This run uses the ASAP7 PDK with modified .lib files. The gates' delay, capacitance and power values were changed, so the results differ from those of the original ASAP7. The other PDK files (.lef, .gds, wire RC) are unchanged.

## config.mk

```make
export PLATFORM = asap7
export DESIGN_NAME = reg_dump_tx
export DESIGN_NICKNAME = d
export VERILOG_FILES = /design/src/rtl/reg_dump_tx_pkg.sv /design/src/rtl/dump_skid.sv /design/src/rtl/reg_dump_tx.sv
export SDC_FILE = /design/constraint.sdc
export NUM_CORES = 1
export LEC_CHECK = 0
export BUFFER_PORTS_ARGS = -buffer_cell BUFx4_ASAP7_75t_R
export CORE_ASPECT_RATIO = 1.1
export CORE_MARGIN = 1
export CORE_UTILIZATION = 55
export CORNER = WC
export CTS_BUF_LIST = BUFx4_ASAP7_75t_R BUFx8_ASAP7_75t_R
export CTS_CLUSTER_DIAMETER = 8
export CTS_CLUSTER_SIZE = 24
export DETAILED_ROUTE_END_ITERATION = 7
export GPL_ROUTABILITY_DRIVEN = 0
export PLACE_DENSITY = 0.8
export SETUP_SLACK_MARGIN = 30.0
export SYNTH_ARGS = -nofsm -noshare
export SYNTH_HDL_FRONTEND = slang
export SYNTH_HIERARCHICAL = 1
export SYNTH_MINIMUM_KEEP_SIZE = 0
export SYNTH_SLANG_ARGS = --single-unit
export WC_NLDM_LIB_FILES = /design/modified/asap7sc7p5t_AO_RVT_SS_nldm_211120.lib /design/modified/asap7sc7p5t_INVBUF_RVT_SS_nldm_220122.lib /design/modified/asap7sc7p5t_OA_RVT_SS_nldm_211120.lib /design/modified/asap7sc7p5t_SIMPLE_RVT_SS_nldm_211120.lib /design/modified/asap7sc7p5t_SEQ_RVT_SS_nldm_220123.lib
```

## constraint.sdc

```tcl
# times in ps, capacitances in fF
create_clock -name clk -period 859 [get_ports clk]
set_input_delay 128.85 -clock clk [delete_from_list [all_inputs] [get_ports clk]]
set_output_delay 128.85 -clock clk [all_outputs]
set_load 1 [all_outputs]
```

## src/rtl/reg_dump_tx_pkg.sv

```systemverilog
// Shared types and constants for the register dump transmitter.
// Holds the FSM state encoding and the header word layout.
package reg_dump_tx_pkg;

  typedef enum logic [2:0] {
    StRun,
    StSnap,
    StHdr,
    StRegs,
    StDone
  } state_e;

  localparam int unsigned NREGS_DEFAULT   = 32;
  localparam int unsigned HDR_TIMEOUT_BIT = 31;

  // Header word: timeout flag on top, low 31 bits of the latched cycle count below.
  function automatic logic [31:0] make_header(input logic timeout, input logic [31:0] count);
    logic [31:0] hdr;
    hdr                  = count;
    hdr[HDR_TIMEOUT_BIT] = timeout;
    return hdr;
  endfunction

endpackage

```

## src/rtl/dump_skid.sv

```systemverilog
// Output register for the dump stream: holds the presented beat stable until it is
// accepted, and accepts a new beat in the same cycle the current one transfers.
module dump_skid (
  input  logic        clk_i,
  input  logic        rst_i,
  input  logic        in_valid_i,
  input  logic [31:0] in_data_i,
  input  logic [5:0]  in_index_i,
  input  logic        in_last_i,
  output logic        in_ready_o,
  output logic        out_valid_o,
  input  logic        out_ready_i,
  output logic [31:0] out_data_o,
  output logic [5:0]  out_index_o,
  output logic        out_last_o
);

  logic        valid_q;
  logic [31:0] data_q;
  logic [5:0]  index_q;
  logic        last_q;

  assign in_ready_o = !valid_q || out_ready_i;

  always_ff @(posedge clk_i or posedge rst_i) begin
    if (rst_i) begin
      valid_q <= 1'b0;
      data_q  <= '0;
      index_q <= '0;
      last_q  <= 1'b0;
    end else if (in_ready_o) begin
      valid_q <= in_valid_i;
      if (in_valid_i) begin
        data_q  <= in_data_i;
        index_q <= in_index_i;
        last_q  <= in_last_i;
      end else begin
        last_q  <= 1'b0;
      end
    end
  end

  assign out_valid_o = valid_q;
  assign out_data_o  = data_q;
  assign out_index_o = index_q;
  assign out_last_o  = last_q;

endmodule

```

## src/rtl/reg_dump_tx.sv

```systemverilog
// Counts cycles until the CPU halts (or a cycle budget expires), snapshots the register
// file and streams a header plus every register over a valid/ready interface.
module reg_dump_tx
  import reg_dump_tx_pkg::*;
#(
  parameter int unsigned MAX_CLOCKS = 100000,
  parameter int unsigned NREGS      = NREGS_DEFAULT
) (
  input  logic        clk,
  input  logic        rst,
  input  logic        completed,
  input  logic [31:0] registers [0:NREGS-1],
  output logic        out_valid,
  input  logic        out_ready,
  output logic [31:0] out_data,
  output logic [5:0]  out_index,
  output logic        out_last,
  output logic        busy,
  output logic        done
);

  localparam int unsigned IdxW    = (NREGS > 1) ? $clog2(NREGS) : 1;
  localparam logic [31:0] MaxCnt  = 32'(MAX_CLOCKS);
  localparam logic [5:0]  LastIdx = 6'(NREGS);

  state_e      state_q, state_d;
  logic [31:0] count_q, count_d;
  logic        timeout_q, timeout_d;
  logic [5:0]  nxt_q, nxt_d;
  logic [31:0] snap_q [0:NREGS-1];
  logic        snap_capture;

  logic        in_valid;
  logic [31:0] in_data;
  logic [5:0]  in_index;
  logic        in_last;
  logic        in_ready;
  logic        beat_xfer;

  assign beat_xfer = out_valid && out_ready;

  always_ff @(posedge clk or posedge rst) begin
    if (rst) begin
      state_q   <= StRun;
      count_q   <= '0;
      timeout_q <= 1'b0;
      nxt_q     <= '0;
    end else begin
      state_q   <= state_d;
      count_q   <= count_d;
      timeout_q <= timeout_d;
      nxt_q     <= nxt_d;
    end
  end

  // Snapshot needs no reset: it is only read after a capture.
  always_ff @(posedge clk) begin
    if (snap_capture) begin
      snap_q <= registers;
    end
  end

  always_comb begin
    state_d      = state_q;
    count_d      = count_q;
    timeout_d    = timeout_q;
    nxt_d        = nxt_q;
    snap_capture = 1'b0;
    in_valid     = 1'b0;
    in_data      = '0;
    in_index     = '0;
    in_last      = 1'b0;

    unique case (state_q)
      StRun: begin
        // Counter freezes on the trigger cycle so the header reports that cycle's count.
        if (completed || (count_q == MaxCnt)) begin
          state_d   = StSnap;
          timeout_d = !completed;
        end else begin
          count_d = count_q + 32'd1;
        end
      end
      StSnap: begin
        // Output register is empty here, so the header is always accepted.
        snap_capture = 1'b1;
        in_valid     = 1'b1;
        in_data      = make_header(timeout_q, count_q);
        nxt_d        = 6'd1;
        state_d      = StHdr;
      end
      StHdr, StRegs: begin
        if (nxt_q <= LastIdx) begin
          in_valid = 1'b1;
          in_data  = snap_q[IdxW'(nxt_q - 6'd1)];
          in_index = nxt_q;
          in_last  = (nxt_q == LastIdx);
          if (in_ready) begin
            nxt_d = nxt_q + 6'd1;
          end
        end
        if (state_q == StHdr && beat_xfer) begin
          state_d = StRegs;
        end else if (state_q == StRegs && beat_xfer && out_last) begin
          state_d = StDone;
        end
      end
      StDone: begin
      end
      default: state_d = StRun;
    endcase
  end

  assign busy = (state_q == StSnap) || (state_q == StHdr) || (state_q == StRegs);
  assign done = (state_q == StDone);

  dump_skid u_skid (
    .clk_i       (clk),
    .rst_i       (rst),
    .in_valid_i  (in_valid),
    .in_data_i   (in_data),
    .in_index_i  (in_index),
    .in_last_i   (in_last),
    .in_ready_o  (in_ready),
    .out_valid_o (out_valid),
    .out_ready_i (out_ready),
    .out_data_o  (out_data),
    .out_index_o (out_index),
    .out_last_o  (out_last)
  );

endmodule

```

## asap7_excerpts/config.mk

```make
# Some lines of asap7/config.mk
# A value set with ?= is a default, which the design's own settings replace.
export DONT_USE_CELLS          = *x1p*_ASAP7* *xp*_ASAP7*
export DONT_USE_CELLS          += SDF* ICG*
export MIN_ROUTING_LAYER       ?= M2
export MIN_CLK_ROUTING_LAYER   ?= M4
export MAX_ROUTING_LAYER       ?= M7
```

## asap7_excerpts/tech.lef

```lef
# Some lines of asap7/lef/asap7_tech_1x_201209.lef
LAYER M1
  TYPE ROUTING ;
  DIRECTION VERTICAL ;
  PITCH 0.036 ;
  WIDTH 0.018 ;
END M1
LAYER M2
  TYPE ROUTING ;
  DIRECTION HORIZONTAL ;
  WIDTH 0.018 ;
  PITCH 0.045 0.036 ;
END M2
LAYER M3
  TYPE ROUTING ;
  DIRECTION VERTICAL ;
  PITCH 0.036 ;
  WIDTH 0.018 ;
END M3
LAYER M4
  TYPE ROUTING ;
  DIRECTION HORIZONTAL ;
  PITCH 0.048 ;
  WIDTH 0.024 ;
END M4
LAYER M5
  TYPE ROUTING ;
  DIRECTION VERTICAL ;
  PITCH 0.048 ;
  WIDTH 0.024 ;
END M5
LAYER M6
  TYPE ROUTING ;
  DIRECTION HORIZONTAL ;
  PITCH 0.064 ;
  WIDTH 0.032 ;
END M6
LAYER M7
  TYPE ROUTING ;
  DIRECTION VERTICAL ;
  PITCH 0.064 ;
  WIDTH 0.032 ;
  TYPE ROUTING ;
  DIRECTION VERTICAL ;
END M7
# Some lines of asap7/lef/asap7sc7p5t_28_R_1x_220121a.lef
SITE asap7sc7p5t
  CLASS CORE ;
  SIZE 0.054 BY 0.270 ;
END asap7sc7p5t
```

## asap7_excerpts/setRC.tcl

```tcl
# Some lines of asap7/setRC.tcl
# Resistance in kohm and capacitance in fF, per um of wire. Final timing uses extracted values instead.
set_layer_rc -layer M2 -resistance 4.62311E-02 -capacitance 1.84542E-01
set_layer_rc -layer M3 -resistance 3.63251E-02 -capacitance 1.53955E-01
set_layer_rc -layer M4 -resistance 2.03083E-02 -capacitance 1.89434E-01
set_layer_rc -layer M5 -resistance 1.93005E-02 -capacitance 1.71593E-01
set_layer_rc -layer M6 -resistance 1.18619E-02 -capacitance 1.76146E-01
set_layer_rc -layer M7 -resistance 1.25311E-02 -capacitance 1.47030E-01
set_wire_rc -signal -resistance 3.23151E-02 -capacitance 1.73323E-01
set_wire_rc -clock -resistance 5.13971E-02 -capacitance 1.44549E-01
```

## asap7_excerpts/modified/cells.lib

```liberty
/* Modified .lib (not the original ASAP7 values) */
/* Excerpt of the modified library that the flow read. Cells: for some kinds of gate, the type with
   the most instances after synthesis (run 1). Some cells of the worst setup path after layout (run
   1) are included. Delay tables are given for some arcs of that path, cut to the rows and columns
   near its slews and loads. Where several tables fit an arc's edges, the slowest sets its delay;
   tables that set no delay on this path are left out. Further tables are examples, with their first
   few index points only. All files have the units and conditions of the first. Other cells,
   attributes and tables are omitted. */
/* /design/modified/asap7sc7p5t_AO_RVT_SS_nldm_211120.lib (modified) */
library (asap7sc7p5t_AO_RVT_SS_nldm_211120) {
  delay_model : table_lookup;
  capacitive_load_unit (1,ff);
  leakage_power_unit : "1pW";
  time_unit : "1ps";
  voltage_unit : "1V";
  input_threshold_pct_fall : 50;
  input_threshold_pct_rise : 50;
  nom_voltage : 0.63;
  output_threshold_pct_fall : 50;
  output_threshold_pct_rise : 50;
  slew_lower_threshold_pct_fall : 10;
  slew_lower_threshold_pct_rise : 10;
  slew_upper_threshold_pct_fall : 90;
  slew_upper_threshold_pct_rise : 90;
  lu_table_template (delay_template_7x7_x1) {
    variable_1 : input_net_transition;
    variable_2 : total_output_net_capacitance;
  }
  power_lut_template (power_template_7x7_x1) {
    variable_1 : input_transition_time;
    variable_2 : total_output_net_capacitance;
  }
  cell (AO21x1_ASAP7_75t_R) {
    area : 0.08748;
    leakage_power () {
      value : 1292.41;
    }
    pin (Y) {
      direction : output;
      function : "(A1 * A2) + (B)";
      timing () {
        related_pin : "A1";
        timing_sense : positive_unate;
        timing_type : combinational;
        cell_rise (delay_template_7x7_x1) {
          index_1 ("5, 10, 20");
          index_2 ("0.72, 1.44, 2.88");
          values ( \
            "26.4928, 32.1303, 42.5168", \
            "27.8486, 33.4894, 43.8744", \
            "30.4707, 36.0747, 46.4631" \
          );
        }
      }
      internal_power () {
        related_pin : "B";
        when : "(!A1 * !A2)";
        rise_power (power_template_7x7_x1) {
          index_1 ("5, 10, 20");
          index_2 ("0.72, 1.44, 2.88");
          values ( \
            "0.105686, 0.109153, 0.111803", \
            "0.102625, 0.106226, 0.109126", \
            "0.0969962, 0.100183, 0.10379" \
          );
        }
      }
    }
    pin (A1) {
      direction : input;
      capacitance : 0.565957;
    }
    pin (A2) {
      direction : input;
      capacitance : 0.581077;
    }
    pin (B) {
      direction : input;
      capacitance : 0.582055;
    }
  }
}
/* /design/modified/asap7sc7p5t_INVBUF_RVT_SS_nldm_220122.lib (modified) */
library (asap7sc7p5t_INVBUF_RVT_SS_nldm_211120) {
  lu_table_template (delay_template_7x7_x1) {
    variable_1 : input_net_transition;
    variable_2 : total_output_net_capacitance;
  }
  cell (BUFx2_ASAP7_75t_R) {
    area : 0.0729;
    leakage_power () {
      value : 1056.1;
    }
    pin (Y) {
      direction : output;
      function : "A";
      timing () {
        related_pin : "A";
        timing_sense : positive_unate;
        timing_type : combinational;
        cell_rise (delay_template_7x7_x1) {
          index_1 ("5, 10");
          index_2 ("1.44, 2.88, 5.76");
          values ( \
            "28.0682, 34.1605, 45.2702", \
            "30.2498, 36.3694, 47.3648" \
          );
        }
      }
    }
    pin (A) {
      direction : input;
      capacitance : 0.602735;
    }
  }
  cell (INVx1_ASAP7_75t_R) {
    area : 0.04374;
    leakage_power () {
      value : 516.225;
    }
    pin (Y) {
      direction : output;
      function : "!A";
      timing () {
        related_pin : "A";
        timing_sense : negative_unate;
        timing_type : combinational;
        cell_rise (delay_template_7x7_x1) {
          index_1 ("5, 10, 20");
          index_2 ("0.72, 1.44, 2.88");
          values ( \
            "9.14115, 13.4534, 21.9684", \
            "10.7691, 15.1111, 23.6358", \
            "13.9932, 18.4265, 26.9704" \
          );
        }
      }
    }
    pin (A) {
      direction : input;
      capacitance : 0.532465;
    }
  }
}
/* /design/modified/asap7sc7p5t_OA_RVT_SS_nldm_211120.lib (modified) */
library (asap7sc7p5t_OA_RVT_SS_nldm_211120) {
  lu_table_template (delay_template_7x7_x1) {
    variable_1 : input_net_transition;
    variable_2 : total_output_net_capacitance;
  }
  cell (OA211x2_ASAP7_75t_R) {
    area : 0.11664;
    leakage_power () {
      value : 1055.02;
    }
    pin (Y) {
      direction : output;
      function : "(A1 * B * C) + (A2 * B * C)";
      timing () {
        related_pin : "A1";
        timing_sense : positive_unate;
        timing_type : combinational;
        cell_rise (delay_template_7x7_x1) {
          index_1 ("5, 10, 20");
          index_2 ("1.44, 2.88");
          values ( \
            "31.0238, 36.3739", \
            "32.1615, 37.4985", \
            "34.5898, 39.9424" \
          );
        }
      }
    }
    pin (A1) {
      direction : input;
      capacitance : 0.466094;
    }
    pin (A2) {
      direction : input;
      capacitance : 0.495845;
    }
    pin (B) {
      direction : input;
      capacitance : 0.37589;
    }
    pin (C) {
      direction : input;
      capacitance : 0.386411;
    }
  }
}
/* /design/modified/asap7sc7p5t_SIMPLE_RVT_SS_nldm_211120.lib (modified) */
library (asap7sc7p5t_SIMPLE_RVT_SS_nldm_211120) {
  lu_table_template (delay_template_7x7_x1) {
    variable_1 : input_net_transition;
    variable_2 : total_output_net_capacitance;
  }
  power_lut_template (power_template_7x7_x1) {
    variable_1 : input_transition_time;
    variable_2 : total_output_net_capacitance;
  }
  cell (AND2x2_ASAP7_75t_R) {
    area : 0.08748;
    leakage_power () {
      value : 1964.86;
    }
    pin (Y) {
      direction : output;
      function : "(A * B)";
      timing () {
        related_pin : "A";
        timing_sense : positive_unate;
        timing_type : combinational;
        cell_rise (delay_template_7x7_x1) {
          index_1 ("5, 10, 20");
          index_2 ("1.44, 2.88, 5.76");
          values ( \
            "19.8321, 23.8087, 30.8126", \
            "20.8315, 24.8061, 31.8149", \
            "22.6675, 26.6297, 33.6363" \
          );
        }
      }
    }
    pin (A) {
      direction : input;
      capacitance : 0.483296;
    }
    pin (B) {
      direction : input;
      capacitance : 0.529619;
    }
  }
  cell (NAND2x1_ASAP7_75t_R) {
    area : 0.08748;
    leakage_power () {
      value : 571.144;
    }
    pin (Y) {
      direction : output;
      function : "(!A) + (!B)";
      timing () {
        related_pin : "A";
        timing_sense : negative_unate;
        timing_type : combinational;
        cell_rise (delay_template_7x7_x1) {
          index_1 ("5, 10, 20");
          index_2 ("0.72, 1.44, 2.88");
          values ( \
            "12.5298, 16.5029, 24.2816", \
            "13.9062, 17.9133, 25.7243", \
            "16.8674, 20.8503, 28.6615" \
          );
        }
      }
    }
    pin (A) {
      direction : input;
      capacitance : 0.776915;
    }
    pin (B) {
      direction : input;
      capacitance : 0.776533;
    }
  }
  cell (NOR2x1_ASAP7_75t_R) {
    area : 0.08748;
    leakage_power () {
      value : 892.67;
    }
    pin (Y) {
      direction : output;
      function : "(!A * !B)";
      timing () {
        related_pin : "A";
        timing_sense : negative_unate;
        timing_type : combinational;
        cell_rise (delay_template_7x7_x1) {
          index_1 ("5, 10, 20");
          index_2 ("0.72, 1.44");
          values ( \
            "12.2713, 16.3634", \
            "13.7076, 17.83", \
            "16.1939, 20.3472" \
          );
        }
      }
      internal_power () {
        related_pin : "B";
        rise_power (power_template_7x7_x1) {
          index_1 ("5, 10, 20");
          index_2 ("0.72, 1.44, 2.88");
          values ( \
            "0.322313, 0.327004, 0.32958", \
            "0.313672, 0.319298, 0.324005", \
            "0.3067, 0.311278, 0.318305" \
          );
        }
      }
    }
    pin (A) {
      direction : input;
      capacitance : 1.06243;
    }
    pin (B) {
      direction : input;
      capacitance : 1.07989;
    }
  }
  cell (OR3x1_ASAP7_75t_R) {
    area : 0.08748;
    leakage_power () {
      value : 1021.48;
    }
    pin (Y) {
      direction : output;
      function : "(A) + (B) + (C)";
      timing () {
        related_pin : "A";
        timing_sense : positive_unate;
        timing_type : combinational;
        cell_fall (delay_template_7x7_x1) {
          index_1 ("40, 80");
          index_2 ("2.88, 5.76, 11.52");
          values ( \
            "73.4126, 91.4019, 124.622", \
            "85.1101, 103.294, 136.515" \
          );
        }
      }
    }
    pin (A) {
      direction : input;
      capacitance : 0.593113;
    }
    pin (B) {
      direction : input;
      capacitance : 0.551775;
    }
    pin (C) {
      direction : input;
      capacitance : 0.552338;
    }
  }
  cell (OR4x1_ASAP7_75t_R) {
    area : 0.10206;
    pin (Y) {
      direction : output;
      function : "(A) + (B) + (C) + (D)";
      timing () {
        related_pin : "B";
        timing_sense : positive_unate;
        timing_type : combinational;
        cell_fall (delay_template_7x7_x1) {
          index_1 ("80, 160");
          index_2 ("0.72, 1.44");
          values ( \
            "78.9439, 86.4389", \
            "92.2575, 99.9312" \
          );
        }
      }
    }
    pin (A) {
      direction : input;
      capacitance : 0.598307;
    }
    pin (B) {
      direction : input;
      capacitance : 0.55067;
    }
    pin (C) {
      direction : input;
      capacitance : 0.546321;
    }
    pin (D) {
      direction : input;
      capacitance : 0.566942;
    }
  }
  cell (OR4x2_ASAP7_75t_R) {
    area : 0.11664;
    pin (Y) {
      direction : output;
      function : "(A) + (B) + (C) + (D)";
      timing () {
        related_pin : "A";
        timing_sense : positive_unate;
        timing_type : combinational;
        cell_fall (delay_template_7x7_x1) {
          index_1 ("80, 160");
          index_2 ("2.88, 5.76");
          values ( \
            "103.255, 116.326", \
            "123.702, 137.221" \
          );
        }
      }
    }
    pin (A) {
      direction : input;
      capacitance : 0.596597;
    }
    pin (B) {
      direction : input;
      capacitance : 0.548389;
    }
    pin (C) {
      direction : input;
      capacitance : 0.545828;
    }
    pin (D) {
      direction : input;
      capacitance : 0.565148;
    }
  }
  cell (TIEHIx1_ASAP7_75t_R) {
    area : 0.04374;
    leakage_power () {
      value : 0.519119;
    }
    pin (H) {
      direction : output;
      function : "1";
    }
  }
  cell (XNOR2x2_ASAP7_75t_R) {
    area : 0.16038;
    leakage_power () {
      value : 2263.17;
    }
    pin (Y) {
      direction : output;
      function : "(A * B) + (!A * !B)";
    }
    pin (A) {
      direction : input;
      capacitance : 0.911213;
    }
    pin (B) {
      direction : input;
      capacitance : 0.867379;
    }
  }
  cell (XOR2x2_ASAP7_75t_R) {
    area : 0.16038;
    pin (Y) {
      direction : output;
      function : "(A * !B) + (!A * B)";
      timing () {
        related_pin : "B";
        timing_sense : negative_unate;
        timing_type : combinational;
        when : "A";
        cell_rise (delay_template_7x7_x1) {
          index_1 ("20, 40");
          index_2 ("1.44, 2.88");
          values ( \
            "66.6146, 74.0935", \
            "74.9166, 82.3749" \
          );
        }
      }
    }
    pin (A) {
      direction : input;
      capacitance : 0.855728;
    }
    pin (B) {
      direction : input;
      capacitance : 0.910168;
    }
  }
}
/* /design/modified/asap7sc7p5t_SEQ_RVT_SS_nldm_220123.lib (modified) */
library (asap7sc7p5t_SEQ_RVT_SS_nldm_220123) {
  lu_table_template (delay_template_7x7) {
    variable_1 : input_net_transition;
    variable_2 : total_output_net_capacitance;
  }
  power_lut_template (passive_power_template_7x1) {
    variable_1 : input_transition_time;
  }
  cell (DFFASRHQNx1_ASAP7_75t_R) {
    area : 0.37908;
    pin (QN) {
      direction : output;
      function : "IQN";
      timing () {
        related_pin : "CLK";
        timing_sense : non_unate;
        timing_type : rising_edge;
        cell_fall (delay_template_7x7) {
          index_1 ("20, 40, 80");
          index_2 ("2.88, 5.76");
          values ( \
            "102.867, 122.179", \
            "109.366, 128.665", \
            "119.756, 139.075" \
          );
        }
      }
    }
    pin (CLK) {
      direction : input;
      capacitance : 0.460021;
    }
    pin (D) {
      direction : input;
      capacitance : 0.55948;
    }
    pin (RESETN) {
      direction : input;
      capacitance : 0.746267;
    }
    pin (SETN) {
      direction : input;
      capacitance : 1.08799;
    }
    ff (IQN,IQNN) {
      clear : "!SETN";
      clocked_on : "CLK";
      next_state : "!D";
      preset : "!RESETN";
    }
  }
  cell (DFFHQNx1_ASAP7_75t_R) {
    area : 0.2916;
    leakage_power () {
      value : 3242.69;
    }
    pin (QN) {
      direction : output;
      function : "IQN";
    }
    pin (CLK) {
      direction : input;
      capacitance : 0.473436;
      internal_power () {
        when : "(!D * !QN)";
        fall_power (passive_power_template_7x1) {
          index_1 ("5, 10, 20");
          values ( \
            "0.807831, 0.804066, 0.796733" \
          );
        }
      }
    }
    pin (D) {
      direction : input;
      capacitance : 0.55621;
    }
    ff (IQN,IQNN) {
      clocked_on : "CLK";
      next_state : "!D";
    }
  }
}
```

# results with the modified .lib
Word-level counts from Yosys, hierarchy flattened
Cells that the tools add are included.

word-level totals
  flip-flop bits (word level) = 1106
  bits in latches = 0
  memory bits (writable) = 0
  bits in read-only memories = 0
  bits of input ports = 1028
  output and inout bits = 42
  memories kept = 0

cells by class
  add/sub/neg operators = 3
  multipliers = 0
  divide/modulo/power cells = 0
  $lt $le $gt $ge = 2
  equality and inequality tests = 10
  shift-type cells = 0
  mux-type cells = 20
  bitwise gates (word level) = 3
  reductions and logical operators = 18

operator list
  cell                                                                     number
  32-bit binary-select mux with 5-bit select                               1
  32-bit 2-to-1 mux                                                        3
  32-bit case mux with 2 select lines                                      1
  32-bit by 1-bit adder with 32-bit output, second input constant          1
  32-bit by 17-bit equality test with 1-bit output, second input constant  1
  6-bit 2-to-1 mux                                                         4
  3-bit case mux with 4 select lines                                       1
  6-bit case mux with 2 select lines                                       1
  3-bit 2-to-1 mux                                                         3
  6-bit by 1-bit adder with 6-bit output, second input constant            1
  3-bit by 2-bit equality test with 1-bit output, second input constant    2
  6-bit equality test, second input constant                               1
  6-bit greater-or-equal comparator, second input constant                 1
  6-bit <= comparator, second input constant                               1
  2-bit != test, second input constant                                     3
  5-bit NOT with 6-bit output                                              1
  2-bit AND reduction                                                      3
  3-bit AND reduction                                                      2
  1-bit 2-to-1 mux                                                         5
  5-bit by 1-bit subtractor with 5-bit output, second input constant       1
  1-bit logical AND                                                        4
  1-bit logical OR                                                         4
  3-bit by 1-bit equality test with 1-bit output, second input constant    1
  3-bit equality test, second input constant                               1
  7 further kinds                                                          9

Longest topological paths before layout
Gate-level depths: netlist (run 1).

  word-level depth = 7
  depth in mapped cells = 11
  gate-level depth less buffers = 7

Cells and area by module
The synthesis (run 1) kept the hierarchy.

modules (own cells, without submodules)
  module       instances  cells an instance  area an instance (µm²)
  reg_dump_tx  1          5546               704.841
  dump_skid    1          172                26.244

Worst setup path after synthesis (run 1)
No wires, ideal clock.

  path type = register -> register
  from = register count_q[1]
  to = register count_q[31]
  library setup time = 33.2 ps
  arrival = 669.8 ps
  required time = 825.8 ps
  setup slack = 156.0 ps
  cell stages (with the launch flop) = 8
  path buffers = 1
  cell sequence = DFFASRHQNx1 -> OR4x2 -> OR4x2 -> OR3x1 -> OR5x1 -> BUFx6f -> OR4x1 -> XOR2x2

on the way
  longest elaborated chain between the ends = 4
  elaborated cells between the ends (all ways) = 5
  classes of those cells = add/sub (1); eq/ne (1); bitwise (1); reduce/logical (2)

ends and longest elaborated chain
  item                                                                              RTL line           source
  from (decl)                                                                       reg_dump_tx.sv:27  logic [31:0] count_q, count_d;
  from (signal assigned)                                                            reg_dump_tx.sv:50  count_q <= count_d;
  branches (longest 4 deep; another with 32-bit by 1-bit adder with 32-bit output)  --

Several ways; the timed one is not identified.
A chain may end at the register's enable or synchronous reset.

Worst setup path in the final report (run 1)
  from = register count_q[0]
  to = register count_q[31]

Same word-level chain as after synthesis.

Use of the excerpt's cells after synthesis (run 1)
cells by type
  library cell      number  area (µm²)
  AO21x1            1125    98.415
  DFFHQNx1          1024    298.598
  NOR2x1            615     53.800
  INVx1             533     23.313
  AND2x2            532     46.539
  NAND2x1           494     43.215
  OA211x2           450     52.488
  BUFx2             447     32.586
  OR3x1             84      7.348
  DFFASRHQNx1       82      31.085
  XNOR2x2           24      3.849
  OR4x1             14      1.429
  XOR2x2            3       0.481
  OR4x2             2       0.233
  TIEHIx1           2       0.087
  other types (15)  287     37.616
  total             5718    731.085

Cell delays on the worst setup path of the routed design (run 1)
With extracted wires. A load is pins plus wire; the timer also models wire resistance, so a delay can differ from the table's value at that load.

launch
  path type = register -> register
  clock arrival at the launching flip-flop = 183.5 ps

arc by arc
  library cell  pins     transitions  input wire delay (ps)  input slew (ps)  load capacitance (fF)  cell delay (ps)  output arrival (ps)
  DFFASRHQNx1   CLK->QN  rise->fall   0.0                    46.9             5.36                   127.5            311.0
  OR4x2         A->Y     fall->fall   0.6                    80.9             5.11                   113.4            424.9
  OR4x2         D->Y     fall->fall   0.5                    57.1             5.25                   110.7            536.1
  OR3x1         A->Y     fall->fall   0.4                    57.9             3.82                   84.4             620.9
  OR5x1         D->Y     fall->fall   0.2                    59.5             8.52                   149.1            770.3
  OR4x1         B->Y     fall->fall   2.7                    127.5            0.94                   89.2             862.2
  XOR2x2        B->Y     fall->rise   0.1                    31.2             0.61                   66.9             929.2

end of the path
  arrival = 929.2 ps
  required time = 1013.2 ps
  setup slack = 83.9 ps

# results with the modified .lib
==> results of run 1 <==
[what timing repair did]
action,CTS,global route
endpoints found under the hold margin,820,156
endpoints found under the setup margin,0,0
hold buffers,807,156
[cells in the mapped netlist]
master,n
OR5x1_ASAP7_75t_R,4
OA22x2_ASAP7_75t_R,1
BUFx6f_ASAP7_75t_R,1
DFFHQNx1_ASAP7_75t_R,1024
INVx1_ASAP7_75t_R,533
NAND2x1_ASAP7_75t_R,494
OR4x1_ASAP7_75t_R,14
OA33x2_ASAP7_75t_R,64
OAI21x1_ASAP7_75t_R,13
AO32x1_ASAP7_75t_R,65
OR4x2_ASAP7_75t_R,2
BUFx12f_ASAP7_75t_R,5
TIEHIx1_ASAP7_75t_R,2
AND4x1_ASAP7_75t_R,6
AND2x2_ASAP7_75t_R,532
AOI221x1_ASAP7_75t_R,32
OA211x2_ASAP7_75t_R,450
NOR2x1_ASAP7_75t_R,615
XNOR2x1_ASAP7_75t_R,4
XNOR2x2_ASAP7_75t_R,24
OA21x2_ASAP7_75t_R,70
AND3x1_ASAP7_75t_R,8
AND5x1_ASAP7_75t_R,5
BUFx2_ASAP7_75t_R,447
OR2x2_ASAP7_75t_R,7
OR3x1_ASAP7_75t_R,84
DFFASRHQNx1_ASAP7_75t_R,82
AOI21x1_ASAP7_75t_R,2
XOR2x2_ASAP7_75t_R,3
AO21x1_ASAP7_75t_R,1125
[layout make-up]
type,instances,area share (%)
Clock buffer,66,1.258
Clock inverter,34,0.7798
Inverter,533,2.551
Multi-Input combinational cell,3624,37.48
Sequential cell,1106,35.91
Tap cell,353,1.121
Tie cell,82,0.3907
Timing Repair Buffer,2093,20.51
[critical path: stages (launching register included)]
cell and delay, ps:
DFFASRHQNx1_ASAP7_75t_R 128, OR4x2_ASAP7_75t_R 113, OR4x2_ASAP7_75t_R 111, OR3x1_ASAP7_75t_R 84, OR5x1_ASAP7_75t_R 149, OR4x1_ASAP7_75t_R 89
XOR2x2_ASAP7_75t_R 67
[metrics by stage]
stage                     cells  util (%)  area, µm²  setup slack (ps)
final                      7891     69.45      918.1             83.93
after detailed placement   6825     62.63      827.9             106.6
after global placement     6825     62.63      827.9             120.7
after CTS                  7732     68.49      905.4             99.74
after floorplan            5798         -      734.6             156.0
after global routing       7891     69.45      918.1             74.78
[sequential cells by signal, summed over array words and instances, names as in the netlist]
register / count
count_q: 32
nxt_q: 6
snap_q: 1024
state_q: 3
timeout_q: 1
u_skid/out_data_o: 32
u_skid/out_index_o: 6
u_skid/out_last_o: 1
u_skid/out_valid_o: 1
[final timing paths]
kind,endpoint,slack (ps),cells after the start
min in group asynchronous,u_skid/out_data_o[27]$_DFFE_PP0P_,28,3
worst min register to register,u_skid/out_data_o[13]$_DFFE_PP0P_,90,2
worst max register to register,count_q[31]$_DFFE_PP0P_,84,6
worst max-delay path,count_q[31]$_DFFE_PP0P_,84,6
worst min-delay path,snap_q[573]$_DFFE_PP_,14,3
max in group asynchronous,u_skid/out_data_o[7]$_DFFE_PP0P_,631,4
[power by group]
part / internal (W) / total [W] / leakage [nW] / switching (W)
clock: 0.000360 / 0.000792 / 178 / 0.000431
sequential: 0.00394 / 0.00430 / 3330 / 0.000348
combinational: 0.00237 / 0.00390 / 4930 / 0.00153
total: 0.00668 / 0.00899 / 8440 / 0.00231
[cell families after synthesis]
logic type | count (synthesis)
compound gates | 1822
simple gates | 1771
flops | 1106
buf+inv | 986
xor+xnor | 31
other cells | 2
[metal layers]
| layer | global-route usage, % | vias up |
|---|---|---|
| M4 | 8.801 | 725 |
| M6 | 0 | 0 |
| M5 | 3.918 | 10 |
| M1 | - | 22500 |
| M2 | 39.77 | 31690 |
| M7 | 0 | - |
| M3 | 36.15 | 5744 |
==> results, run 1 <==
- The synthesis warning total is 33.
- The highest metal layer with signal wires is M6.
- The area growth from synthesis to layout is 25.58%.
- The clock-pin slew on the worst setup and hold paths is 47 ps.
- The H-tree depth is 2.
- Entering global routing, the biggest net connects 196 pins.
- In this run the power density over the cells is 9793 nW/µm².
- The number of remaining DRC errors is 0.
- The relative slew slack is -13.45%.
- The placed wire-length estimate after detailed placement is 16,720 µm.
- The worst path required time is 1013 ps.
- The class of the tightest hold or removal check is primary input to register.
- The cell taking the most area after synthesis is DFFHQNx1_ASAP7_75t_R.
- Counting along the longest clock path gives a buffer depth of 3.
- The total of flip-flops plus latches after synthesis is between 1k and 1.5k.
- Row generation in the floorplan step produced between 100 and 150 rows.
- The sink count of the clock tree is 1,106.
- The routed layout has slightly above 60k vias.
- The worst path needs 775.1 ps of the cycle, external delays included.
- The TritonCTS buffer count is 61.
- The area of the die is roughly 1500 µm².
- Summed over all layers, the routed wires come to approximately 24,000 µm.
- The synthesized netlist devotes 21.28% of its cell area to simple gates.
- The number of nets in the layout is between 8k and 9k.
- The global route total overflow is 0.
- The via count of the first global-routing pass is around 53k.
- The post-CTS setup buffer count is 0.
- The critical path class is register to register.
- The portion of the clock cycle consumed by the worst path in the final layout is about nine tenths.
- The detail-routed net length per standard cell is ~3 µm.
- Summed over its instances, the top area cell type makes up around 41% of the synthesized netlist area.
- The total global-route track usage is 18.06%.
- Data arrives at the worst endpoint at between 900 and 1000 ps.
- The total power after layout is 0.008991 W.
- Summing the areas of all compound-gate instances in the mapped netlist gives 25.08% of the synthesized area.
- The final count of hold timing violations is 0.
- After detailed routing, the number of vias per cell comes to 7.688.
- The instance count of the mapped netlist is 5,718.
- In this run the vertical extent of the chip is 40.24 µm.
- The part of the Yosys area used for sequential elements is 45.10%.
- After filler insertion, the fill cell instance count of the layout stands at 5,957.
- The flow ran to the end, but the final reports show violations.
- The top cell types in the final layout, fill and taps aside, are AO21x1_ASAP7_75t_R (1,125), BUFx4_ASAP7_75t_R (1,069), DFFHQNx1_ASAP7_75t_R (1,024).
- 0 antenna diodes ended up in the layout.
- The reported leakage power is 8442 nW.
- After synthesis, the largest family of logic cells by area is compound AO/OA/AOI/OAI gates.
- The I/O pin count is 1,070.
- The highest clock rate is 1290 MHz.
- In this run, distinct cell masters in the synthesized netlist total 30.
- The minimum hold slack is 14.16 ps.
- The multi-input combinational cell area is 344.1 µm².
- The most common cell after layout, fill and taps aside is AO21x1_ASAP7_75t_R.
- During placement, the flow inserted port buffers numbering 1,069.
- After the first detailed-routing iteration, the DRC count stood at roughly 1.9k.
- The CTS tree is built.
- The post-synthesis xor/xnor area fraction is 0.6880%.
- The maximum clock skew at final layout is 18.24 ps.
- The number of detailed-routing iterations run before antenna repair is 5.
- The buffer type at the clock tree root is BUFx8_ASAP7_75t_R.
- The startpoint class of the critical path is a register.
- The final max-slew violation count is 195.
- The length of routed M3 wiring is 11,140 µm.
- In this run the cell area of the synthesized design comes to around 730 µm².
- The final reports fail on max-slew violations.
- The largest fanout on the critical path is 9.
- The worst hold path begins at registers[573].
- The initial utilization of the core area, before any placement, comes to 55.31%.
- The critical path endpoint category is a register.
- The launching element of the worst setup path is count_q[0]$_DFFE_PP0P_.
- The area occupied by registers is 329.7 µm².
- In this run the mean area of a mapped cell was 0.1279 µm².
- The worst flop-to-flop path startpoint is count_q[0]$_DFFE_PP0P_.
- Once the clock tree was built, the resizer swapped 0 gates to a different size.
- The summed negative setup slack over all endpoints is 0 ps.
- By area the synthesized netlist is led by DFFHQNx1_ASAP7_75t_R (41%), AO21x1_ASAP7_75t_R (13%), NOR2x1_ASAP7_75t_R (7.4%).
- The share of final-layout standard cells stronger than drive strength 1 is 44.45%.
- The later pin in the worst-skew pair is clocked with a latency of 182 ps.
- For the pin with the worst max-slew slack, the measured transition is 363.0 ps.
- In the final routing, the length of wire on M2 measures 7068 µm.
- Setup repair after global routing left no endpoint under its margin.
- The floorplan core area is 1322 µm².
- VDD sags by at most 4.237 mV.
- The die is about 37 µm wide.
- The first global-routing pass estimated 32,700 µm of wire.
- The post-synthesis share of cell area spent on full adders, half adders and majority gates is 0%.
- Across the run, the number of max-cap violations was 0.
- The detailed-routed wire length on M4 is roughly 4500 µm.
- Setup violations remaining at the end of the flow were counted as 0.
- The remaining number of nets flagged by the antenna check after routing is 0.
(Power assumes the default switching activity.)
==> inputs of run 2 (changes only) <==
==> constraint.sdc (replaced) <==
# times in ps, capacitances in fF
create_clock -name clk -period 1000 [get_ports clk]
set_input_delay 150 -clock clk [delete_from_list [all_inputs] [get_ports clk]]
set_output_delay 150 -clock clk [all_outputs]
set_load 1 [all_outputs]
# results with the modified .lib
==> run 2 against run 1 <==
  * Clock skew shrank 2.1 ps
  * First-iteration DRC count decreased by 4.9%
  * Routed wire length decreased by 5.1%
  * Worst hold slack improved by 6.0 ps
  * Die area stayed put
  * The run still ends with max-slew violations unresolved
  * Clock power shrank 8.5%
  * Clock-buffer cell count grew 6
  * Sequential power shrank 14%
  * Global-route usage decreased by 0.56 points
  * Combinational power is 17% lower
  * Cell count decreased by 12%
==> results, run 2 (synthesis gave the netlist of run 1 again) <==
- For the final routed database, the setup TNS stands at 0 ps.
- The maximum number of pins on one net before global-route repair is 148.
- Broken down by cell family, the worst path's largest delay share belongs to buffers and inverters.
- The worst path required time is 1164 ps.
- The depth of the most critical reg-to-reg path is 10.
- The total global-route track usage is ~17%.
- The share of final-layout standard cells stronger than drive strength 1 is 36.40%.
- The most common cell after layout, fill and taps aside is AO21x1_ASAP7_75t_R.
- TritonCTS built the clock tree.
- The buffer type at the clock tree root is BUFx8_ASAP7_75t_R.
- The total inserted antenna cells is 0.
- After detailed routing, the average wire length per cell comes to about 3.2 µm.
- The hold buffer count at cts is 0.
- The placed wire-length estimate after detailed placement is 16,990 µm.
- The H-tree depth is 3.
- The critical path depth in cells is 10.
- The final count of hold timing violations was 0.
- The slowest stage of the critical path is the BUFx5_ASAP7_75t_R cell.
- Across the run, the number of max-cap violations was 0.
- The critical path contains buffers and inverters numbering 3 combined.
- Leaving out fill and tap cells, the most frequent cells in the layout are AO21x1_ASAP7_75t_R (1,125), BUFx4_ASAP7_75t_R (1,069), DFFHQNx1_ASAP7_75t_R (1,024).
- Across the whole layout, storage elements account for 329.7 µm².
- The checks that failed: max-slew violations.
- The final setup violation count is 0.
- In this run the worst hold path is classified as primary input to register.
- Buffers added to address setup during post-CTS repair amount to 0.
- The maximum clock insertion buffer count is 3.
- The I/O pin count is 1,070.
- Setup repair after global routing left no endpoint under its margin.
- The first detailed-routing pass took 4 iterations.
- Walking the worst path, the cells encountered are BUFx10 -> BUFx5 -> BUFx5 -> NAND2x1 -> OA211x2 -> OR3x1 -> AO21x1 -> OA21x2 -> AO32x1 -> OA21x2.
- The total routed wirelength is 22,430 µm.
- In this run the remaining antenna-violating nets after routing total 0.
- The register with the most flip-flops in the layout has 1,024 of them.
- The placed cell area is between 800 and 900 µm².
- The TritonCTS buffer count is 67.
- The worst stage delay on the critical path is 161 ps.
- The critical path class is register to register.
- The final max-slew violation count came to 87.
- After clock tree synthesis, the clock-pin slew on the worst setup and hold paths is between 40 and 50 ps.
- The number of remaining DRC errors is 0.
- In the final layout, the multi-input gates occupy 344.1 µm².
- The filler cell count in the final layout is around 6.7k.
- The run finished, with violations left.
- The number of nets in the layout is 7,571.
- The critical path endpoint category is a register.
- Of the available clock period, the critical path in the final layout requires 91.69%.
- The power density over the cells is 9037 nW/µm².
- The startpoint class of the critical path is a register.
- After global routing the overflow that remains totals 0.
- At the pin with the least slew margin, the transition time is around 350 ps.
- The die covers 1479 µm².
- The quantity of I/O buffers inserted on ports is roughly 1.1k.
- The number of vias per cell is 8.017.
- Detailed routing inserted a total of 55.63k vias.
- The die is roughly 40 µm tall.
- The via count of the first global-routing pass came to 49.22k.
- On the final layout, the worst clock skew is 16.18 ps.
- For this run, the top clock speed supported by timing is 1091 MHz.
- With fillers left out, the area of the finished cells amounts to ~850 µm².
- The peak supply drop is 3.466 mV.
- Compared with the post-synthesis result, the final layout area differs by 16.19%.
- The initial core utilization is 55.31%.
- The arrival time at the worst endpoint is roughly 1100 ps.
- Measured against its own limit, the worst slew margin works out to -10.58%.
- The floorplan has 141 rows.
- The wire length of the first global-routing pass is around 31,000 µm.
- For this design the static power due to leakage is 7951 nW.
- Ranked by flip-flop count, first place goes to snap_q.
- The region available for standard cell placement spans 1322 µm².
- In this run the worst path has a maximum fanout of 136.
- The worst hold path passes through 2 cells.
- The sink count of the clock tree is 1,106.
- For the finished layout, the period the worst path requires is 916.9 ps.
- After the first detailed-routing iteration, the DRC count stood at 1,843.
- At the later pin of the worst-skew pair, clock insertion delay measures 178 ps.
- The number of gates resized after CTS was 0.
- The floorplan step set the die width to 36.76 µm.
==> run 2: cell count changes in the layout (fill, tap and decap cells not counted), sizes merged <==
cell,delta
BUF,-958
CKINVDC,+1
INV,+5
==> run 2: area by class of cell <==
| cell class | count | area share, % |
|---|---|---|
| clock inverters | 40 | 0.9697 |
| well taps | 353 | 1.212 |
| multi-input cells | 3624 | 40.51 |
| tie cells | 82 | 0.4222 |
| inverters | 533 | 2.756 |
| repair buffers | 1129 | 13.84 |
| flip-flops and latches | 1106 | 38.81 |
| clock buffers | 72 | 1.483 |
==> run 2: metal layers <==
metal / part of all wire [%] / up-vias / GRT usage (%) / routed length, µm
M1: - / 20590 / - / -
M2: 32 / 29310 / 38.73 / 7114
M3: 44 / 4928 / 32.43 / 9898
M4: 19 / 758 / 10.17 / 4299
M5: 4.7 / 34 / 5.218 / 1062
M6: 0.16 / 6 / 0.05797 / 36
M7: 0.098 / - / 0.1498 / 22
==> run 2: where the power goes <==
| group | switching (W) | leakage, nW | internal (W) |
|---|---|---|---|
| Combinational | 0.00127 | 4410 | 0.00198 |
| Sequential | 0.000312 | 3330 | 0.00339 |
| Clock | 0.000382 | 204 | 0.000342 |
==> run 2: worst register-to-register path, delay by kind of cell (launching register included) <==
kind	cells	stage delay, ps
flip-flops	1	95
AO/OA/AOI/OAI	5	189
AND/OR/NAND/NOR	2	116
buffers and inverters	3	506
==> run 2: worst paths after layout <==
kind | startpoint | to | slack [ps]
worst max-delay path | nxt_q[1]$_DFFE_PP0P_ | u_skid/out_data_o[29]$_DFFE_PP0P_ | 83
worst min-delay path | registers[302] | snap_q[302]$_DFFE_PP_ | 20
worst max register to register | nxt_q[1]$_DFFE_PP0P_ | u_skid/out_data_o[29]$_DFFE_PP0P_ | 83
worst min register to register | u_skid/out_data_o[15]$_DFFE_PP0P_ | u_skid/out_data_o[15]$_DFFE_PP0P_ | 90
max in group asynchronous | rst | count_q[15]$_DFFE_PP0P_ | 854
min in group asynchronous | rst | count_q[30]$_DFFE_PP0P_ | 71
==> run 2: per-stage QoR <==
| step | cells | setup slack [ps] | total power (W) | utilization (%) | hold slack, ps |
|---|---|---|---|---|---|
| floorplan | 5798 | 297.0 | 0.006414 | - | 86.38 |
| global route | 6939 | 76.37 | 0.007820 | 64.26 | 1.449 |
| detailed placement | 6824 | 155.5 | 0.006994 | 62.59 | 88.73 |
| finish | 6939 | 83.10 | 0.007677 | 64.26 | 20.20 |
| global placement | 6824 | 168.2 | 0.006974 | 62.59 | 92.16 |
| CTS | 6936 | 155.6 | 0.007640 | 64.16 | 6.204 |
==> inputs of run 3 (changes only) <==
==> constraint.sdc (replaced) <==
# times in ps, capacitances in fF
create_clock -name clk -period 890 [get_ports clk]
set_input_delay 133.5 -clock clk [delete_from_list [all_inputs] [get_ports clk]]
set_output_delay 133.5 -clock clk [all_outputs]
set_load 1 [all_outputs]
# results with the modified .lib
==> run 3 against run 2 <==
  * The run now ends clean
  * Global-route usage down 0.13 points
  * Total power up 12%
  * Clock skew up 1.9 ps
  * Sequential share of layout area down 2.2 points
  * Utilization up 3.9 points
  * Design area up 6.1%
  * Fmax up 20%
  * Largest cell class unchanged
==> results, run 3 (synthesis gave the netlist of run 1 again) <==
- The highest clock rate is 1304 MHz.
- The area overhead of the layout relative to synthesis is 23.29%.
- The most common cell after layout, fill and taps aside is AO21x1_ASAP7_75t_R.
- The final setup violation count is 0.
- The startpoint class of the critical path is a register.
- The TritonCTS buffer count is 60.
- After legalization and detailed placement, the total HPWL measured 16,190 µm.
- Across all register-to-register paths, the minimum setup slack is 123 ps.
- Counting along the longest clock path gives a buffer depth of 3.
- The part of the power in combinational logic is 43.3%.
- The run finished with clean final reports.
- Detailed routing placed a total of 4352 µm of wire on M4.
- The initial DRC count is 1,732.
- The arrival time at the worst endpoint is slightly above 900 ps.
- The area occupied by registers is 329.7 µm².
- The final count of hold timing violations is 0.
- For this design the total switching power over the nets is 0.002190 W.
- The post-route netlist has between 40% and 50% of its cells at a drive strength greater than 1.
- The worst hold path was traced through 3 stages.
- Subtracting the final worst setup slack from the clock period gives 766.9 ps.
- The vertical extent of the die is 40.24 µm.
- The relative slew slack is 5.963%.
- The multi-input combinational cell area is 344.1 µm².
- The total routed wirelength is 22,720 µm.
- Hold is met by 15.63 ps.
- Using the TritonRoute via totals, the vias-per-cell ratio works out to 7.679.
- The sink count of the clock tree is 1,106.
- The buffer type at the clock tree root is BUFx8_ASAP7_75t_R.
- The floorplan has 141 rows.
- The maximum number of pins on one net before global-route repair is 136.
- The clock network fraction of design power is 8.7%.
- The first global-routing pass estimated 31,530 µm of wire.
- The worst hold path begins at registers[949].
- The repair_antennas step left the layout with diodes totalling 0.
- Before antenna repair, the detailed router went through 4 iterations.
- The worst flop-to-flop path endpoint is u_skid/out_data_o[1]$_DFFE_PP0P_.
- The flip-flop count of the largest register after layout is 1,024.
- The die is about 37 µm wide.
- The total overflow left after global routing is 0.
- The worst setup path is of the register to register kind.
- The area of the die is 1479 µm².
- STA classifies the critical path endpoint as a register.
- The CTS tree is built.
- The remaining number of nets flagged by the antenna check after routing is 0.
- The maximum clock skew at final layout is 18.06 ps.
- For this run, design rule violations remaining after detail routing come to 0.
- Dividing the detail-routed wire length by the instance count gives 2.959 µm.
- The number of cells on the worst reg-to-reg path is 10.
- The internal portion of the total power is around 0.0064 W.
- Power spread over the standard cell area amounts to 9566 nW/µm².
- After filler insertion, the fill cell instance count of the layout stands at 6,111.
- The via count of the first global-routing pass is a little over 50k.
- For this design the top-level I/O count stands at 1,070.
- At the later pin of the worst-skew pair, clock insertion delay measures 181 ps.
- The final max-slew violation count was 0.
- The via total after detailed routing is roughly 59k.
- After layout, the worst path uses 86.16% of the clock period.
- In this run the tool buffered the top-level ports with 1,069 buffer cells.
- The largest fanout on the critical path is 93.
- The floorplan step defined a core boundary enclosing around 1300 µm².
- Clock-pin slew was measured on the worst setup and hold paths at 49 ps.
- In the final timing run, aggregate negative setup slack is 0 ps.
- The worst path required time is 1055 ps.
- The length of routed M3 wiring is 10,340 µm.
- The register name with the most flops is snap_q.
- The reported leakage power is 8326 nW.
- Net switching is 25.39% of the power.
- In the layout the commonest cells are AO21x1_ASAP7_75t_R (1,125), BUFx4_ASAP7_75t_R (1,070), DFFHQNx1_ASAP7_75t_R (1,024).
- Setup repair after global routing left no endpoint under its margin.
- The min-delay analysis places its worst path in the category primary input to register.
- The length of routed wiring on M2 is between 7000 and 8000 µm.
- The initial core utilization is between 50% and 60%.
- The total global-route track usage is 17.37%.
- The post-cts resize count is 0.
- The worst hold path terminates at snap_q[949]$_DFFE_PP_.
- The H-tree depth is 2.
- The worst flop-to-flop path startpoint is nxt_q[1]$_DFFE_PP0P_.
- Of the total power, registers draw 48.0%.
- The number of max-cap violations is 0.
- The peak supply drop is 4.311 mV.
- The number of nets in the layout is 8,314.
- The actual transition at the worst max-transition pin is 300.9 ps.
## run 3: worst max path at each step
stage	to	slack, ps	cells past startpoint	startpoint
after floorplan	count_q[31]$_DFFE_PP0P_	187	7	count_q[1]$_DFFE_PP0P_
after global placement	count_q[31]$_DFFE_PP0P_	151	6	count_q[1]$_DFFE_PP0P_
after detailed placement	count_q[31]$_DFFE_PP0P_	141	6	count_q[0]$_DFFE_PP0P_
after CTS	u_skid/out_data_o[11]$_DFFE_PP0P_	137	8	nxt_q[0]$_DFFE_PP0P_
after global routing	u_skid/out_data_o[10]$_DFFE_PP0P_	111	10	nxt_q[1]$_DFFE_PP0P_
final	u_skid/out_data_o[1]$_DFFE_PP0P_	123	10	nxt_q[1]$_DFFE_PP0P_
## run 3: metal layers
metal	up-vias	global-route usage [%]	share of wire, %
M6	2	0	0.084
M2	31070	39.43	31
M7	-	0	0
M1	22070	-	-
M4	694	9.005	19
M5	16	3.781	3.9
M3	5088	33.35	46
## run 3: through the flow
stage                     instance area (µm²)  instances  total power [W]  setup WS, ps  utilization (%)
after floorplan                         734.6       5798         0.007206         187.0                -
after global placement                  828.3       6831         0.007833         151.1            62.66
after detailed placement                828.3       6831         0.007851         140.8            62.66
after CTS                               887.9       7507         0.008564         137.0            67.17
after global routing                    901.3       7676         0.008795         110.5            68.19
final                                   901.3       7676         0.008623         123.1            68.19
## run 3: worst max-delay path, cell delays in order (launching register included)
cell                     delay (ps)
DFFASRHQNx1_ASAP7_75t_R         107
BUFx10_ASAP7_75t_R               98
BUFx10_ASAP7_75t_R               97
BUFx24_ASAP7_75t_R               84
NAND2x1_ASAP7_75t_R              21
OA211x2_ASAP7_75t_R              46
OR3x1_ASAP7_75t_R                71
AO21x1_ASAP7_75t_R               47
OA21x2_ASAP7_75t_R               24
AO32x1_ASAP7_75t_R               48
OA21x2_ASAP7_75t_R               31
## run 3: timing repair
item	in CTS	in global routing
endpoints found under the hold margin	606	166
hold buffers	577	166
setup buffers	0	0
## run 3: final cells by class
class                   count  share of cell area [%]
clock buffers              66                   1.273
clock inverters            33                  0.6713
inverters                 533                   2.598
multi-input cells        3624                   38.18
flip-flops and latches   1106                   36.58
well taps                 353                   1.142
tie cells                  82                  0.3979
repair buffers           1879                   19.17
## run 3: power by group through the flow
| stage | sequential, W | combinational (W) | clock [W] |
|---|---|---|---|
| 6_report | 0.00414 | 0.00374 | 0.000751 |
| 5_1_grt | 0.00416 | 0.00385 | 0.000781 |
| 4_1_cts | 0.00413 | 0.00368 | 0.000749 |
| 3_5_place_dp | 0.00424 | 0.00361 | 0 |
| 3_3_place_gp | 0.00423 | 0.00360 | 0 |
| 2_1_floorplan | 0.00418 | 0.00302 | 0 |
